--- config.mk ---
export PLATFORM = asap7
export DESIGN_NAME = uart_receive
export DESIGN_NICKNAME = d
export VERILOG_FILES = /design/src/rtl/uart_pkg.sv /design/src/rtl/uart_rx_sync.sv /design/src/rtl/uart_receive.sv
export SDC_FILE = /design/constraint.sdc
export NUM_CORES = 1
export LEC_CHECK = 0
export ABC_AREA = 1
export BUFFER_PORTS_ARGS = -buffer_cell BUFx2_ASAP7_75t_R
export CAP_MARGIN = 20
export CORE_ASPECT_RATIO = 1.1
export CORE_MARGIN = 1.5
export CORE_UTILIZATION = 60
export CORNER = WC
export DETAILED_ROUTE_END_ITERATION = 10
export PLACE_DENSITY = 0.87
export SYNTH_ARGS = -nofsm -noshare
export SYNTH_HDL_FRONTEND = slang
export SYNTH_SLANG_ARGS = --single-unit
--- constraint.sdc ---
# times in ps, capacitances in fF
create_clock -name clk -period 515 [get_ports clk]
set_input_delay 25.75 -clock clk [delete_from_list [all_inputs] [get_ports clk]]
set_output_delay 25.75 -clock clk [all_outputs]
set_load 3 [all_outputs]
--- src/rtl/uart_pkg.sv ---
// Shared definitions for the uart_receive / uart_send pair: FSM state encoding,
// default baud divider and payload width.
package uart_pkg;

    typedef enum logic [2:0] {
        IDLE,
        START,
        DATA,
        PARITY,
        STOP,
        WAIT_HIGH
    } state_t;

    localparam int DEFAULT_CLKS_PER_BIT = 5208;
    localparam int DATA_BITS            = 8;

endpackage

--- src/rtl/uart_rx_sync.sv ---
// Two-flop synchronizer for a single asynchronous input. Reset sets both
// stages to 1 so an idle-high serial line never shows a false edge.
module uart_rx_sync (
    input  logic clk,
    input  logic rst,
    input  logic d,
    output logic q
);

    logic meta;

    always_ff @(posedge clk or posedge rst) begin
        if (rst) begin
            meta <= 1'b1;
            q    <= 1'b1;
        end else begin
            meta <= d;
            q    <= meta;
        end
    end

endmodule

--- src/rtl/uart_receive.sv ---
// 8N1 UART receiver, LSB first, mid-bit sampling.
// Optional macro UART_RX_PARITY_EN switches to 8E1 and adds a parity_error pulse.
import uart_pkg::*;

module uart_receive #(
    parameter int CLKS_PER_BIT = DEFAULT_CLKS_PER_BIT,
    parameter int DATA_BITS    = 8
) (
    input  logic                 clk,
    input  logic                 rst,
    input  logic                 rx,
    output logic [DATA_BITS-1:0] data_byte,
    output logic                 data_valid,
    output logic                 frame_error,
    output logic                 ready
`ifdef UART_RX_PARITY_EN
    ,
    output logic                 parity_error
`endif
);

    localparam int CW = $clog2(CLKS_PER_BIT);
    localparam int IW = $clog2(DATA_BITS);

    localparam logic [CW-1:0] HALF_LAST = CW'(CLKS_PER_BIT / 2 - 1);
    localparam logic [CW-1:0] BIT_LAST  = CW'(CLKS_PER_BIT - 1);
    localparam logic [IW-1:0] IDX_LAST  = IW'(DATA_BITS - 1);

    logic rx_s;

    uart_rx_sync u_sync (
        .clk (clk),
        .rst (rst),
        .d   (rx),
        .q   (rx_s)
    );

    state_t               state, state_n;
    logic [CW-1:0]        cnt, cnt_n;
    logic [IW-1:0]        idx, idx_n;
    logic [DATA_BITS-1:0] shreg, shreg_n;
    logic [DATA_BITS-1:0] byte_n;
    logic                 valid_n, ferr_n;
`ifdef UART_RX_PARITY_EN
    logic                 par, par_n;
    logic                 perr_n;
`endif

    always_ff @(posedge clk or posedge rst) begin
        if (rst) begin
            state       <= IDLE;
            cnt         <= '0;
            idx         <= '0;
            shreg       <= '0;
            data_byte   <= '0;
            data_valid  <= 1'b0;
            frame_error <= 1'b0;
`ifdef UART_RX_PARITY_EN
            par          <= 1'b0;
            parity_error <= 1'b0;
`endif
        end else begin
            state       <= state_n;
            cnt         <= cnt_n;
            idx         <= idx_n;
            shreg       <= shreg_n;
            data_byte   <= byte_n;
            data_valid  <= valid_n;
            frame_error <= ferr_n;
`ifdef UART_RX_PARITY_EN
            par          <= par_n;
            parity_error <= perr_n;
`endif
        end
    end

    always_comb begin
        state_n = state;
        cnt_n   = cnt;
        idx_n   = idx;
        shreg_n = shreg;
        byte_n  = data_byte;
        valid_n = 1'b0;
        ferr_n  = 1'b0;
`ifdef UART_RX_PARITY_EN
        par_n   = par;
        perr_n  = 1'b0;
`endif
        case (state)
            IDLE: begin
                if (!rx_s) begin
                    state_n = START;
                    cnt_n   = '0;
                end
            end
            START: begin
                // Re-check at mid start bit; a high line here was a glitch.
                if (cnt == HALF_LAST) begin
                    cnt_n   = '0;
                    idx_n   = '0;
                    state_n = rx_s ? IDLE : DATA;
                end else begin
                    cnt_n = cnt + 1'b1;
                end
            end
            DATA: begin
                if (cnt == BIT_LAST) begin
                    cnt_n   = '0;
                    shreg_n = {rx_s, shreg[DATA_BITS-1:1]};
                    if (idx == IDX_LAST) begin
`ifdef UART_RX_PARITY_EN
                        state_n = PARITY;
`else
                        state_n = STOP;
`endif
                    end else begin
                        idx_n = idx + 1'b1;
                    end
                end else begin
                    cnt_n = cnt + 1'b1;
                end
            end
`ifdef UART_RX_PARITY_EN
            PARITY: begin
                if (cnt == BIT_LAST) begin
                    cnt_n   = '0;
                    par_n   = rx_s;
                    state_n = STOP;
                end else begin
                    cnt_n = cnt + 1'b1;
                end
            end
`endif
            STOP: begin
                // Leave at mid stop bit so a start bit right behind it is caught.
                if (cnt == BIT_LAST) begin
                    cnt_n = '0;
                    if (rx_s) begin
                        byte_n  = shreg;
                        valid_n = 1'b1;
`ifdef UART_RX_PARITY_EN
                        perr_n  = ^{shreg, par};
`endif
                        state_n = IDLE;
                    end else begin
                        ferr_n  = 1'b1;
                        state_n = WAIT_HIGH;
                    end
                end else begin
                    cnt_n = cnt + 1'b1;
                end
            end
            WAIT_HIGH: begin
                if (rx_s) state_n = IDLE;
            end
            default: state_n = IDLE;
        endcase
    end

    assign ready = (state == IDLE);

endmodule

== Word-level counts from Yosys, hierarchy flattened ==
Cells that the tools add are included.

* Logic and storage cells: 57
* Latch bits: 0
* Memory bits (writable): 0
* Flip-flop bits (word level): 39
* ROM bits: 0
* Memories kept: 0

* Magnitude comparators: 0
* Shift-type cells: 0
* Divide/modulo/power cells: 0
* $mul: 0
* Bitwise logic cells: 0
* Reductions and logical operators: 9
* Multiplexer cells: 23
* Equal/unequal tests: 14
* Add/subtract/negate cells: 2

{| class="wikitable"
|+ Operator list
! operator !! count
|-
| 13-bit two-way mux || 3
|-
| 13-bit one-hot mux with 3 select lines || 1
|-
| 3-bit two-way mux || 10
|-
| 3-bit one-hot mux with 5 select lines || 1
|-
| 13-bit by 1-bit adder with 13-bit output, second input constant || 1
|-
| 13-bit by 12-bit equality test with 1-bit output, second input constant || 1
|-
| 13-bit equality test, second input constant || 1
|-
| 2-bit inequality test, second input constant || 6
|-
| 3-bit equality test, second input constant || 3
|-
| 1-bit two-way mux || 6
|-
| 3-bit one-hot mux with 2 select lines || 1
|-
| 6-bit AND reduction || 1
|-
| 2-bit AND reduction || 2
|-
| 4-bit AND reduction || 1
|-
| 3-bit by 1-bit adder with 3-bit output, second input constant || 1
|-
| 3-bit by 1-bit equality test with 1-bit output, second input constant || 1
|-
| 3-bit by 2-bit equality test with 1-bit output, second input constant || 1
|-
| 3-bit zero test || 1
|-
| 3-bit AND reduction || 1
|-
| 3-bit nonzero test || 1
|-
| 2-bit two-way mux || 1
|-
| 2-bit by 1-bit inequality test with 1-bit output, second input constant || 1
|-
| 2-bit nonzero test || 1
|-
| 2-bit OR reduction || 1
|}

== Longest topological paths before layout ==
Gate-level depths: netlist (run 1).

* Depth after elaboration: 4
* Mapped depth: 9

== Hierarchy ==
Synthesis (run 1) repeated with hierarchy kept, for this count alone.

* Cell total of the unflattened synthesis: 278
* Area total of the unflattened synthesis: 38.812 µm²

{| class="wikitable"
|+ By module, submodules not included
! module !! times used !! cells each !! area an instance (µm²)
|-
| uart_receive || 1 || 272 || 37.791
|-
| uart_rx_sync || 1 || 6 || 1.021
|}

== Worst setup path after synthesis (run 1) ==
OpenSTA, ideal clock, no wires.

* Path type: register -> register
* Start: register cnt[10]
* End: register data_byte[0]
* Data required time: 476.6 ps
* Stages on the path, launching flop included: 10
* Arrival: 371.1 ps
* Path slack: 105.4 ps
* Cell sequence: DFFASRHQNx1 -> INVx4 -> NAND2x2 -> NOR2x2 -> NAND2x2 -> NOR2x2 -> NAND3x2 -> BUFx12f -> NAND2x2 -> OAI21x1

* Word-level cells in the longest chain between the ends: 2

{| class="wikitable"
|+ Ends and longest elaborated chain
! what !! line !! source
|-
| start: declaration || uart_receive.sv:39 || <nowiki>logic [CW-1:0] cnt, cnt_n;</nowiki>
|-
| start signal: assignment || uart_receive.sv:64 || <nowiki>cnt <= cnt_n;</nowiki>
|-
| 13-bit equality test || uart_receive.sv:136 || <nowiki>if (cnt == BIT_LAST) begin</nowiki>
|-
| 3-bit AND reduction (no source line) || -- ||
|-
| end signal: assignment || uart_receive.sv:67 || <nowiki>data_byte <= byte_n;</nowiki>
|-
| end: declaration || uart_receive.sv:12 || <nowiki>output logic [DATA_BITS-1:0] data_byte,</nowiki>
|}

Every way passes these cells.
A chain may end at the register's enable or synchronous reset.

== Worst setup path in the final report (run 1) ==
* Start: register cnt[5]
* End: register data_byte[1]

The elaborated chain is that of the path after synthesis.

==> results of run 1 <==
tightest hold or removal path, stage by stage:
cell and delay [ps]:
BUFx2 23, BUFx2 27, INVx2 69
report_power, final:
group	switching, W	leakage, nW	internal, W
Sequential	0.000000284	75.3	0.0000403
Clock	0.0000228	7.78	0.0000106
Combinational	0.00000334	384	0.000000631
metal layers:
layer / up-vias / track usage [%] / routed length, µm / part of all wire [%]
M1: 883 / - / - / -
M2: 1212 / 11.23 / 180 / 34
M3: 49 / 14.12 / 309 / 59
M4: 10 / 1.769 / 25 / 4.8
M5: 0 / 1.741 / 11 / 2.1
M6: 0 / 0 / 0 / 0
M7: - / 0 / 0 / 0
cell usage in the layout (no fill, tap or decap), types with 2 or more instances in the layout:
cell type and instances:
DFFASRHQNx1 39, OAI21x1 39, INVx3 2, AO21x1 9, BUFx2 32, NAND3x2 2, NOR2x1 27, AOI21x1 9
AO31x2 2, XOR2x2 7, NAND2x2 9, AND3x1 2, NOR2x2 5, NAND3x1 6, NOR3x1 5, AND2x2 2
INVx1 37, NAND2x1 35, INVx2 5, TIEHIx1 39
synth_stat cells:
master / instances / area [µm²]
NAND3x1: 6 / 0.9623
INVx2: 4 / 0.2333
AO21x1: 9 / 0.7873
DFFASRHQNx1: 39 / 14.78
NOR3x2: 1 / 0.2916
BUFx12f: 3 / 0.7873
AND3x2: 1 / 0.1021
INVx1: 38 / 1.662
BUFx6f: 4 / 0.5832
AO31x2: 2 / 0.4666
AOI21x1: 9 / 1.050
AND3x1: 2 / 0.1750
NAND3x2: 2 / 0.5832
AND2x2: 2 / 0.1750
INVx4: 1 / 0.08748
AND2x4: 1 / 0.1458
OR4x1: 1 / 0.1021
XOR2x2: 7 / 1.123
TIEHIx1: 1 / 0.04374
NAND2x1: 35 / 3.062
NOR2x1: 27 / 2.362
BUFx5: 1 / 0.1166
NOR3x1: 5 / 0.8019
NAND2x2: 9 / 1.312
BUFx3: 1 / 0.08748
INVx6: 1 / 0.1166
NOR2x2: 5 / 0.7290
MAJx2: 1 / 0.1312
OA21x2: 1 / 0.1021
OAI21x1: 39 / 4.549
final timing paths:
kind	start	to	slack, ps	cells after the start
worst max-delay path	cnt[5]	data_byte[1]	42	7
worst min-delay path	rst	data_valid	4	3
worst max register to register	cnt[5]	data_byte[1]	42	7
worst min register to register	u_sync.meta	u_sync.q	67	1
max in group asynchronous	rst	state[1]	366	4
min in group clk	rx	u_sync.meta	15	4
timing repair:
| action | in CTS | in global routing |
|---|---|---|
| endpoints found under the hold margin | 25 | 0 |
| setup buffers | 0 | 0 |
| hold buffers | 4 | 0 |
per-stage QoR:
step	worst slack, ps	area (µm²)	std cells
after global routing	21.38	41.84	381
after CTS	39.88	41.84	381
after global placement	61.80	40.97	369
final	41.96	41.84	381
after detailed placement	50.69	40.97	369
after floorplan	105.4	39.18	296
cell type report:
type / count / area share, %
sequential: 39 / 35.33
clock inverter: 2 / 0.3484
multi-input combinational: 165 / 45.44
timing repair buffer: 26 / 4.530
tie: 39 / 4.077
tap: 60 / 4.181
inverter: 44 / 5.052
clock buffer: 6 / 1.045
state kept, by name, summed over array words and instances (netlist names):
register and count:
shreg 8, u_sync.q 1, cnt 13, data_valid 1, idx 3, state 3, frame_error 1, data_byte 8
u_sync.meta 1
cells by family (layout without fill, tap and decap cells):
group           Yosys count  after routing  synth area share, %
compound gates           60             60                18.54
xor+xnor                  7              7                2.993
fa+ha+maj                 1              1               0.3498
buf+inv                  53             78                9.794
flops                    39             39                39.41
other cells               1             39               0.1166
simple gates             97             97                28.80
==> run metrics, run 1 <==
status finished, final reports clean; Total GRT Usage approximately 6.0%; Buf/Inv on CP 1; via count between 2,000 and 2,500; Max-cap violations 0; area of the multi-input gates around 19 µm²; final setup TNS 0 ps; Fmax 2114 MHz; crit path capture type flip-flop; Final Util around 70%; critical path class reg -> reg; Vias/cell 5.654; Crit path arrival time about 520 ps; clock skew after layout about 8.4 ps; Initial Util slightly above 60%; critical path's slowest cell DFFASRHQNx1; RSZ-0062 raised after global routing false; clock latency at the later pin of the worst-skew pair 80 ps; Die Span Y 11.29 µm; Slew @ Worst Pin roughly 180 ps; Seq cells post-synth 39; Final ANT Viol Nets 0; total grt overflow 0; hold slack ~4.2 ps; # rows 30; CTS sink cnt 39; Tot Pwr a little under 0.00008 W; Leakage Power 466.7 nW; final-stage net count roughly 320; IO Pins 14; Placer Congestion about 0.53; Fillers 316; Antenna diodes 0; Port Buf Inserts 13; Final period util just over 90%; Mapped Area 37.51 µm²; final hold vios 0; Mapped Cells about 260; Slew Viols, Final 0; area added between synthesis and finish 11.54%; Final setup viols 0; VDD IR max a little over 600 µV; Crit path max-delay family simple AND/OR/NAND/NOR gates; post-synth cell types 30; synth warn 1; maximum number of pins on one net before global-route repair 28; Min-Delay Path Class in -> async; final wirelength ~530 µm; die footprint about 120 µm²; CTS tree built; root buffer cell BUFx2; DP HPWL approximately 430 µm; CP dominant cell by count NAND3x2; sequential share of the synthesized area between 30% and 40%; vias in the first global route 2,124; CP required 563 ps; Power Density 1872 mW/mm²; clk slew on worst S/H paths 57 ps; Tmin final roughly 470 ps; Horiz. Die Dim 10.54 µm; CTS buffer count 5; crit-path cells INVx2 > NOR2x1 > NAND3x2 > NOR2x2 > NAND3x2 > NAND2x1 > OAI21x1; Core Box Area slightly above 60 µm²; DRT iter0 DRCs 37; Reg area between 10 and 15 µm²; clock buffer depth 2; layout cell share with drive strength beyond 1 a little under a quarter; Worst setup SP type flip-flop; Post-route DRC 0; worst-path fanout max 17; first-pass GRT wire length between 900 and 1000 µm; H-tree levels 2; syn_area_per_cell around 0.15 µm²; post-DR wirelength/cell between 1 and 1.5 µm; first-pass detailed-route iteration total 3; relative slew slack between 40% and 50%; PostCTS Resize Cnt 0; crit-path max cell delay around 130 ps
Power figures use the tool's default switching activity.
==> inputs of run 2 (changes only) <==
==> constraint.sdc (replaced) <==
# times in ps, capacitances in fF
create_clock -name clk -period 508 [get_ports clk]
set_input_delay 25.4 -clock clk [delete_from_list [all_inputs] [get_ports clk]]
set_output_delay 25.4 -clock clk [all_outputs]
set_load 3 [all_outputs]
==> run 2 against run 1 <==
Effect of this change: worst setup slack worse by 14 ps; final cell count is 0.52% lower; total power up 1.7%; critical path type unchanged; highest routed layer unchanged.
==> run metrics, run 2 (synthesis results as in run 1) <==
Max-cap violations 0 (unchanged); Vias/cell 5.657 (about the same); final hold vios 0 (unchanged); clk slew on worst S/H paths 56 ps (about the same); clock network power share 42.6% (about the same); Final setup viols 0 (unchanged); fin worst setup slack 27.76 ps (-14.20 ps); worst-path fanout max 17 (unchanged); Switching Power 0.00002693 W (+2.1%); status finished, final reports clean; largest register by flop count cnt; crit path capture type flip-flop; root buffer cell BUFx2; DP HPWL 417.8 µm (-2.5%); Placer Congestion 0.5257 (-0.70%); IO Pins 14 (unchanged); Slew Viols, Final 0 (unchanged); Post-CTS Hold Fix Bufs 5 (+1); via count 2,144 (-0.46%); maximum number of pins on one net before global-route repair 24 (-14%); critical path class reg -> reg; final-stage net count 321 (-0.62%); Total GRT Usage 5.992% (-0.019 points); total grt overflow 0 (unchanged); Die Span Y 11.29 µm (unchanged); Final period util 94.54% (+2.7 points); CTS tree built; vias in the first global route 2,139 (+0.71%); Initial Util 61.70% (unchanged); CTS sink cnt 39 (unchanged); Antenna diodes 0 (unchanged); routed wl M4 31 µm (+24%); Slew @ Worst Pin 160.6 ps (-20.04 ps); DRT iter0 DRCs 42 (+14%); wl on M2 181 µm (+0.56%); RSZ-0062 raised after global routing false; clock buffer depth 2 (unchanged); Leakage Power 461.7 nW (-1.1%); Post-route DRC 0 (unchanged); Core Box Area 60.80 µm² (unchanged); CTS buffer count 5 (unchanged); Logic pwr share 5.7% (about the same); Min-Delay Path Class in -> reg; max reg flops 13 (unchanged); Crit path arrival time 528 ps (+7 ps); H-tree levels 2 (unchanged); Largest regs cnt x13, data_byte x8, shreg x8; post-DR wirelength/cell 1.361 µm (-1.4%); relative slew slack 49.82% (+6.3 points); CP required 556 ps (-7 ps); Seq pwr share 51.7% (-0.2 points); Tmin final 480.2 ps (+7.197 ps); Power Density 1911 mW/mm² (+2.1%); Horiz. Die Dim 10.54 µm (unchanged); Fmax 2082 MHz (-1.5%); DR WL M3 293 µm (-5.2%); commonest non-fill, non-tap cells in the layout OAI21x1 (39), DFFASRHQNx1 (39), TIEHIx1 (39); final wirelength 516 µm (-1.9%); Port Buf Inserts 13 (unchanged); final setup TNS 0 ps (unchanged); area added between synthesis and finish 11.16%; sw frac 33.79% (+0.12 points); die footprint 119.0 µm² (unchanged); reg-to-reg slack, setup 28 ps (-14 ps); # rows 30 (unchanged); clock skew after layout 9.210 ps (+0.8125 ps); DR top layer M5; Final ANT Viol Nets 0 (unchanged); first-pass GRT wire length 938 µm (+0.97%); Post-CTS Setup Bufs 0 (unchanged); layout cell share with drive strength beyond 1 22.26% (-0.48 points); PostCTS Resize Cnt 0 (unchanged); worst slack, placed 32.83 ps (-17.86 ps); clock latency at the later pin of the worst-skew pair 80 ps (about the same); Worst setup SP type flip-flop; Int Pwr 0.00005230 W (+1.5%); VDD IR max 784.1 µV (+28%); first-pass detailed-route iteration total 3 (unchanged)
==> run 2: changes by cell type in the layout (fill, tap and decap cells not counted) <==
cell	before	now
BUFx2	32	30
==> run 2: per-stage QoR <==
stage                     cells  total power, W  hold slack, ps  cell area (µm²)  util, %
final                       379      0.00007969           18.52            41.70    68.59
after floorplan             296      0.00004616           6.543            39.18        -
after CTS                   379      0.00008028           13.60            41.70    68.59
after global routing        379      0.00008287           11.63            41.70    68.59
after global placement      366      0.00004658           32.32            40.75    67.03
after detailed placement    366      0.00004662           32.51            40.75    67.03
==> run 2: path summary, 6_finish.rpt <==
path / startpoint / to / depth (start not counted)
worst max-delay path: cnt[1] / data_byte[4] / 6
worst min-delay path: rx / u_sync.meta / 4
worst max register to register: cnt[1] / data_byte[4] / 6
worst min register to register: u_sync.meta / u_sync.q / 1
max in group asynchronous: rst / state[1] / 5
min in group asynchronous: rst / data_valid / 4
==> run 2: power by group through the flow <==
stage          Clock (W)  Combinational [W]  Sequential, W
2_1_floorplan          0         0.00000375      0.0000424
3_3_place_gp           0         0.00000394      0.0000426
3_5_place_dp           0         0.00000398      0.0000426
4_1_cts        0.0000346         0.00000447      0.0000412
5_1_grt        0.0000367         0.00000495      0.0000412
6_report       0.0000340         0.00000454      0.0000412
==> run 2: layout make-up <==
class,count,area [µm²]
sequential,39,14.78
clock buffer,6,0.4374
inverter,44,2.114
tie,39,1.706
tap,60,1.750
clock inverter,2,0.1458
fill,316,19.10
multi-input combinational,165,19.01
timing repair buffer,24,1.750
==> run 2: layer usage <==
layer  GRT usage, %  vias up
M7                0        -
M6                0        0
M5            1.421        0
M4            1.667        8
M3            13.83       66
M2            11.84     1191
M1                -      879
==> run 2: worst max-delay path: stages (launching register included) <==
cell	delay, ps
DFFASRHQNx1	141
NOR3x2	65
NAND2x2	45
NOR2x2	49
NAND3x2	89
NAND2x1	36
OAI21x1	19
==> inputs of run 3 (changes only) <==
--- a/config.mk
+++ b/config.mk
@@ -13,7 +13,8 @@
 export CORE_UTILIZATION = 60
 export CORNER = WC
 export DETAILED_ROUTE_END_ITERATION = 10
-export PLACE_DENSITY = 0.87
+export HOLD_SLACK_MARGIN = 3.0
+export PLACE_DENSITY = 0.8
 export SYNTH_ARGS = -nofsm -noshare
 export SYNTH_HDL_FRONTEND = slang
 export SYNTH_SLANG_ARGS = --single-unit
==> run 3 against run 2 <==
Effect of this change: worst setup slack better by 6.4 ps; register-to-register slack better by 6 ps; total power is 6.7% higher; hold slack got worse by 2.6 ps; first-iteration DRC count decreased by 55%; critical path type unchanged; largest cell class unchanged.
==> run metrics, run 3 (synthesis results as in run 1) <==
critical path class reg -> reg; Die Span Y 11.29 µm (unchanged); Slew Viols, Final 0 (unchanged); Horiz. Die Dim 10.54 µm (unchanged); status finished, final reports clean; CP required 554 ps (-3 ps); Largest regs cnt x13, data_byte x8, shreg x8; CP dominant cell by count NAND3x2; Max-cap violations 0 (unchanged); clock buffer depth 2 (unchanged); Power Density 2025 mW/mm² (+6.0%); Buf/Inv on CP 1 (+1); Slew @ Worst Pin 151.6 ps (-9.007 ps); clock latency at the later pin of the worst-skew pair 78 ps (about the same); final hold vios 0 (unchanged); Final setup viols 0 (unchanged); # rows 30 (unchanged); final-stage net count 323 (+0.62%); final wirelength 535 µm (+3.7%); Initial Util 61.70% (unchanged); max reg flops 13 (unchanged); crit-path cells INVx2 > NOR2x1 > NAND3x2 > NOR2x2 > NAND3x2 > NAND2x1 > OAI21x1; clock skew after layout 7.904 ps (-1.306 ps); Placer Congestion 0.5221 (-0.68%); R2R Path Start cnt[5]; Tmin final 473.8 ps (-6.406 ps); Crit path max-delay family simple AND/OR/NAND/NOR gates; die footprint 119.0 µm² (unchanged); clk slew on worst S/H paths 53 ps (-3 ps); Int Pwr 0.00005891 W (+13%); sw frac 30.16% (-3.6 points); PostCTS Resize Cnt 0 (unchanged); maximum number of pins on one net before global-route repair 20 (-17%); via count 2,220 (+3.5%); Crit path arrival time 519 ps (-9 ps); Post-Place Cell Area 40.90 µm² (+0.36%); DP HPWL 437.1 µm (+4.6%); first-pass GRT wire length 899 µm (-4.2%); clock network power share 46.1% (+3.5 points); Final period util 93.27% (-1.3 points); Post-CTS Setup Bufs 0 (unchanged); CTS sink cnt 39 (unchanged); crit path capture type flip-flop; Final ANT Viol Nets 0 (unchanged); critical path's slowest cell DFFASRHQNx1; first-pass detailed-route iteration total 2 (-1); area added between synthesis and finish 11.89%; Tot Pwr 0.00008501 W (+6.7%); Min-Delay Path Class in -> reg; worst setup path startpoint cnt[5]; layout cell share with drive strength beyond 1 22.74% (+0.48 points); worst hold start rx; total grt overflow 0 (unchanged); Antenna diodes 0 (unchanged); Vias/cell 5.827 (+3.0%); IO Pins 14 (unchanged); Fmax 2110 MHz (+1.4%); commonest non-fill, non-tap cells in the layout OAI21x1 (39), DFFASRHQNx1 (39), TIEHIx1 (39); Port Buf Inserts 13 (unchanged); CTS tree built; Total GRT Usage 5.873% (-0.12 points); worst-path fanout max 17 (unchanged); reg-to-reg slack, setup 34 ps (+6 ps); largest register by flop count cnt; vias in the first global route 2,049 (-4.2%); Leakage Power 467.9 nW (+1.3%); Seq pwr share 48.5% (-3.2 points); Logic pwr share 5.5% (-0.2 points); H-tree levels 2 (unchanged); CTS buffer count 5 (unchanged); DRT iter0 DRCs 19 (-55%); Design Area, Final 41.98 µm² (+0.66%); post-DR wirelength/cell 1.404 µm (+3.1%); Worst setup SP type flip-flop; final setup TNS 0 ps (unchanged); Switching Power 0.00002564 W (-4.8%); VDD IR max 728.1 µV (-7.1%); relative slew slack 52.63% (+2.8 points); RSZ-0062 raised after global routing false; crit-path max cell delay 123 ps (-18 ps); Post-route DRC 0 (unchanged); root buffer cell BUFx2; Core Box Area 60.80 µm² (unchanged)
-- run 3: changes by cell type in the layout (fill, tap and decap cells not counted), sizes merged --
cell  change
BUF       +4
INV       -2
-- run 3: layout make-up --
cell class,count,area (µm²)
fill,328,18.82
tap,60,1.750
clock buffer,8,0.7144
tie,39,1.706
sequential,39,14.78
timing repair buffer,26,1.895
multi-input combinational,165,19.01
inverter,44,2.114
-- run 3: worst paths after layout --
check                      cells past startpoint      endpoint
setup / recovery                               7  data_byte[5]
hold / removal                                 4   u_sync.meta
setup reg to reg                               7  data_byte[5]
hold reg to reg                                1      u_sync.q
max in group asynchronous                      5   frame_error
min in group asynchronous                      4        idx[0]
-- run 3: power by group through the flow --
stage          registers [W]   logic (W)  clock network [W]
6_report           0.0000412  0.00000465          0.0000392
5_1_grt            0.0000412  0.00000499          0.0000420
4_1_cts            0.0000412  0.00000461          0.0000395
3_5_place_dp       0.0000426  0.00000412                  0
3_3_place_gp       0.0000426  0.00000410                  0
2_1_floorplan      0.0000424  0.00000375                  0
-- run 3: per-layer routing --
metal | routed length, µm | track usage (%) | vias to the layer above
M1 | - | - | 883
M2 | 193 | 11.45 | 1251
M3 | 306 | 13.70 | 78
M4 | 29 | 1.667 | 8
M5 | 5 | 1.350 | 0
M6 | 0 | 0 | 0
M7 | 0 | 0 | -
-- run 3: what timing repair did --
action | in CTS | in global routing
endpoints found under the hold margin | 18 | 0
endpoints found under the setup margin | 0 | 0
hold buffers | 5 | 0
-- run 3: tightest hold or removal path: stages --
cell,delay [ps]
BUFx2,23
BUFx2,26
BUFx2,26
BUFx2,26
-- run 3: stage by stage --
stage	setup slack [ps]	hold WS, ps	std cells	utilization, %
floorplan	98.42	6.543	296	-
global placement	52.76	32.35	368	67.27
detailed placement	41.81	32.35	368	67.27
CTS	33.23	14.82	381	69.04
global route	14.19	10.16	381	69.04
finish	34.16	15.88	381	69.04
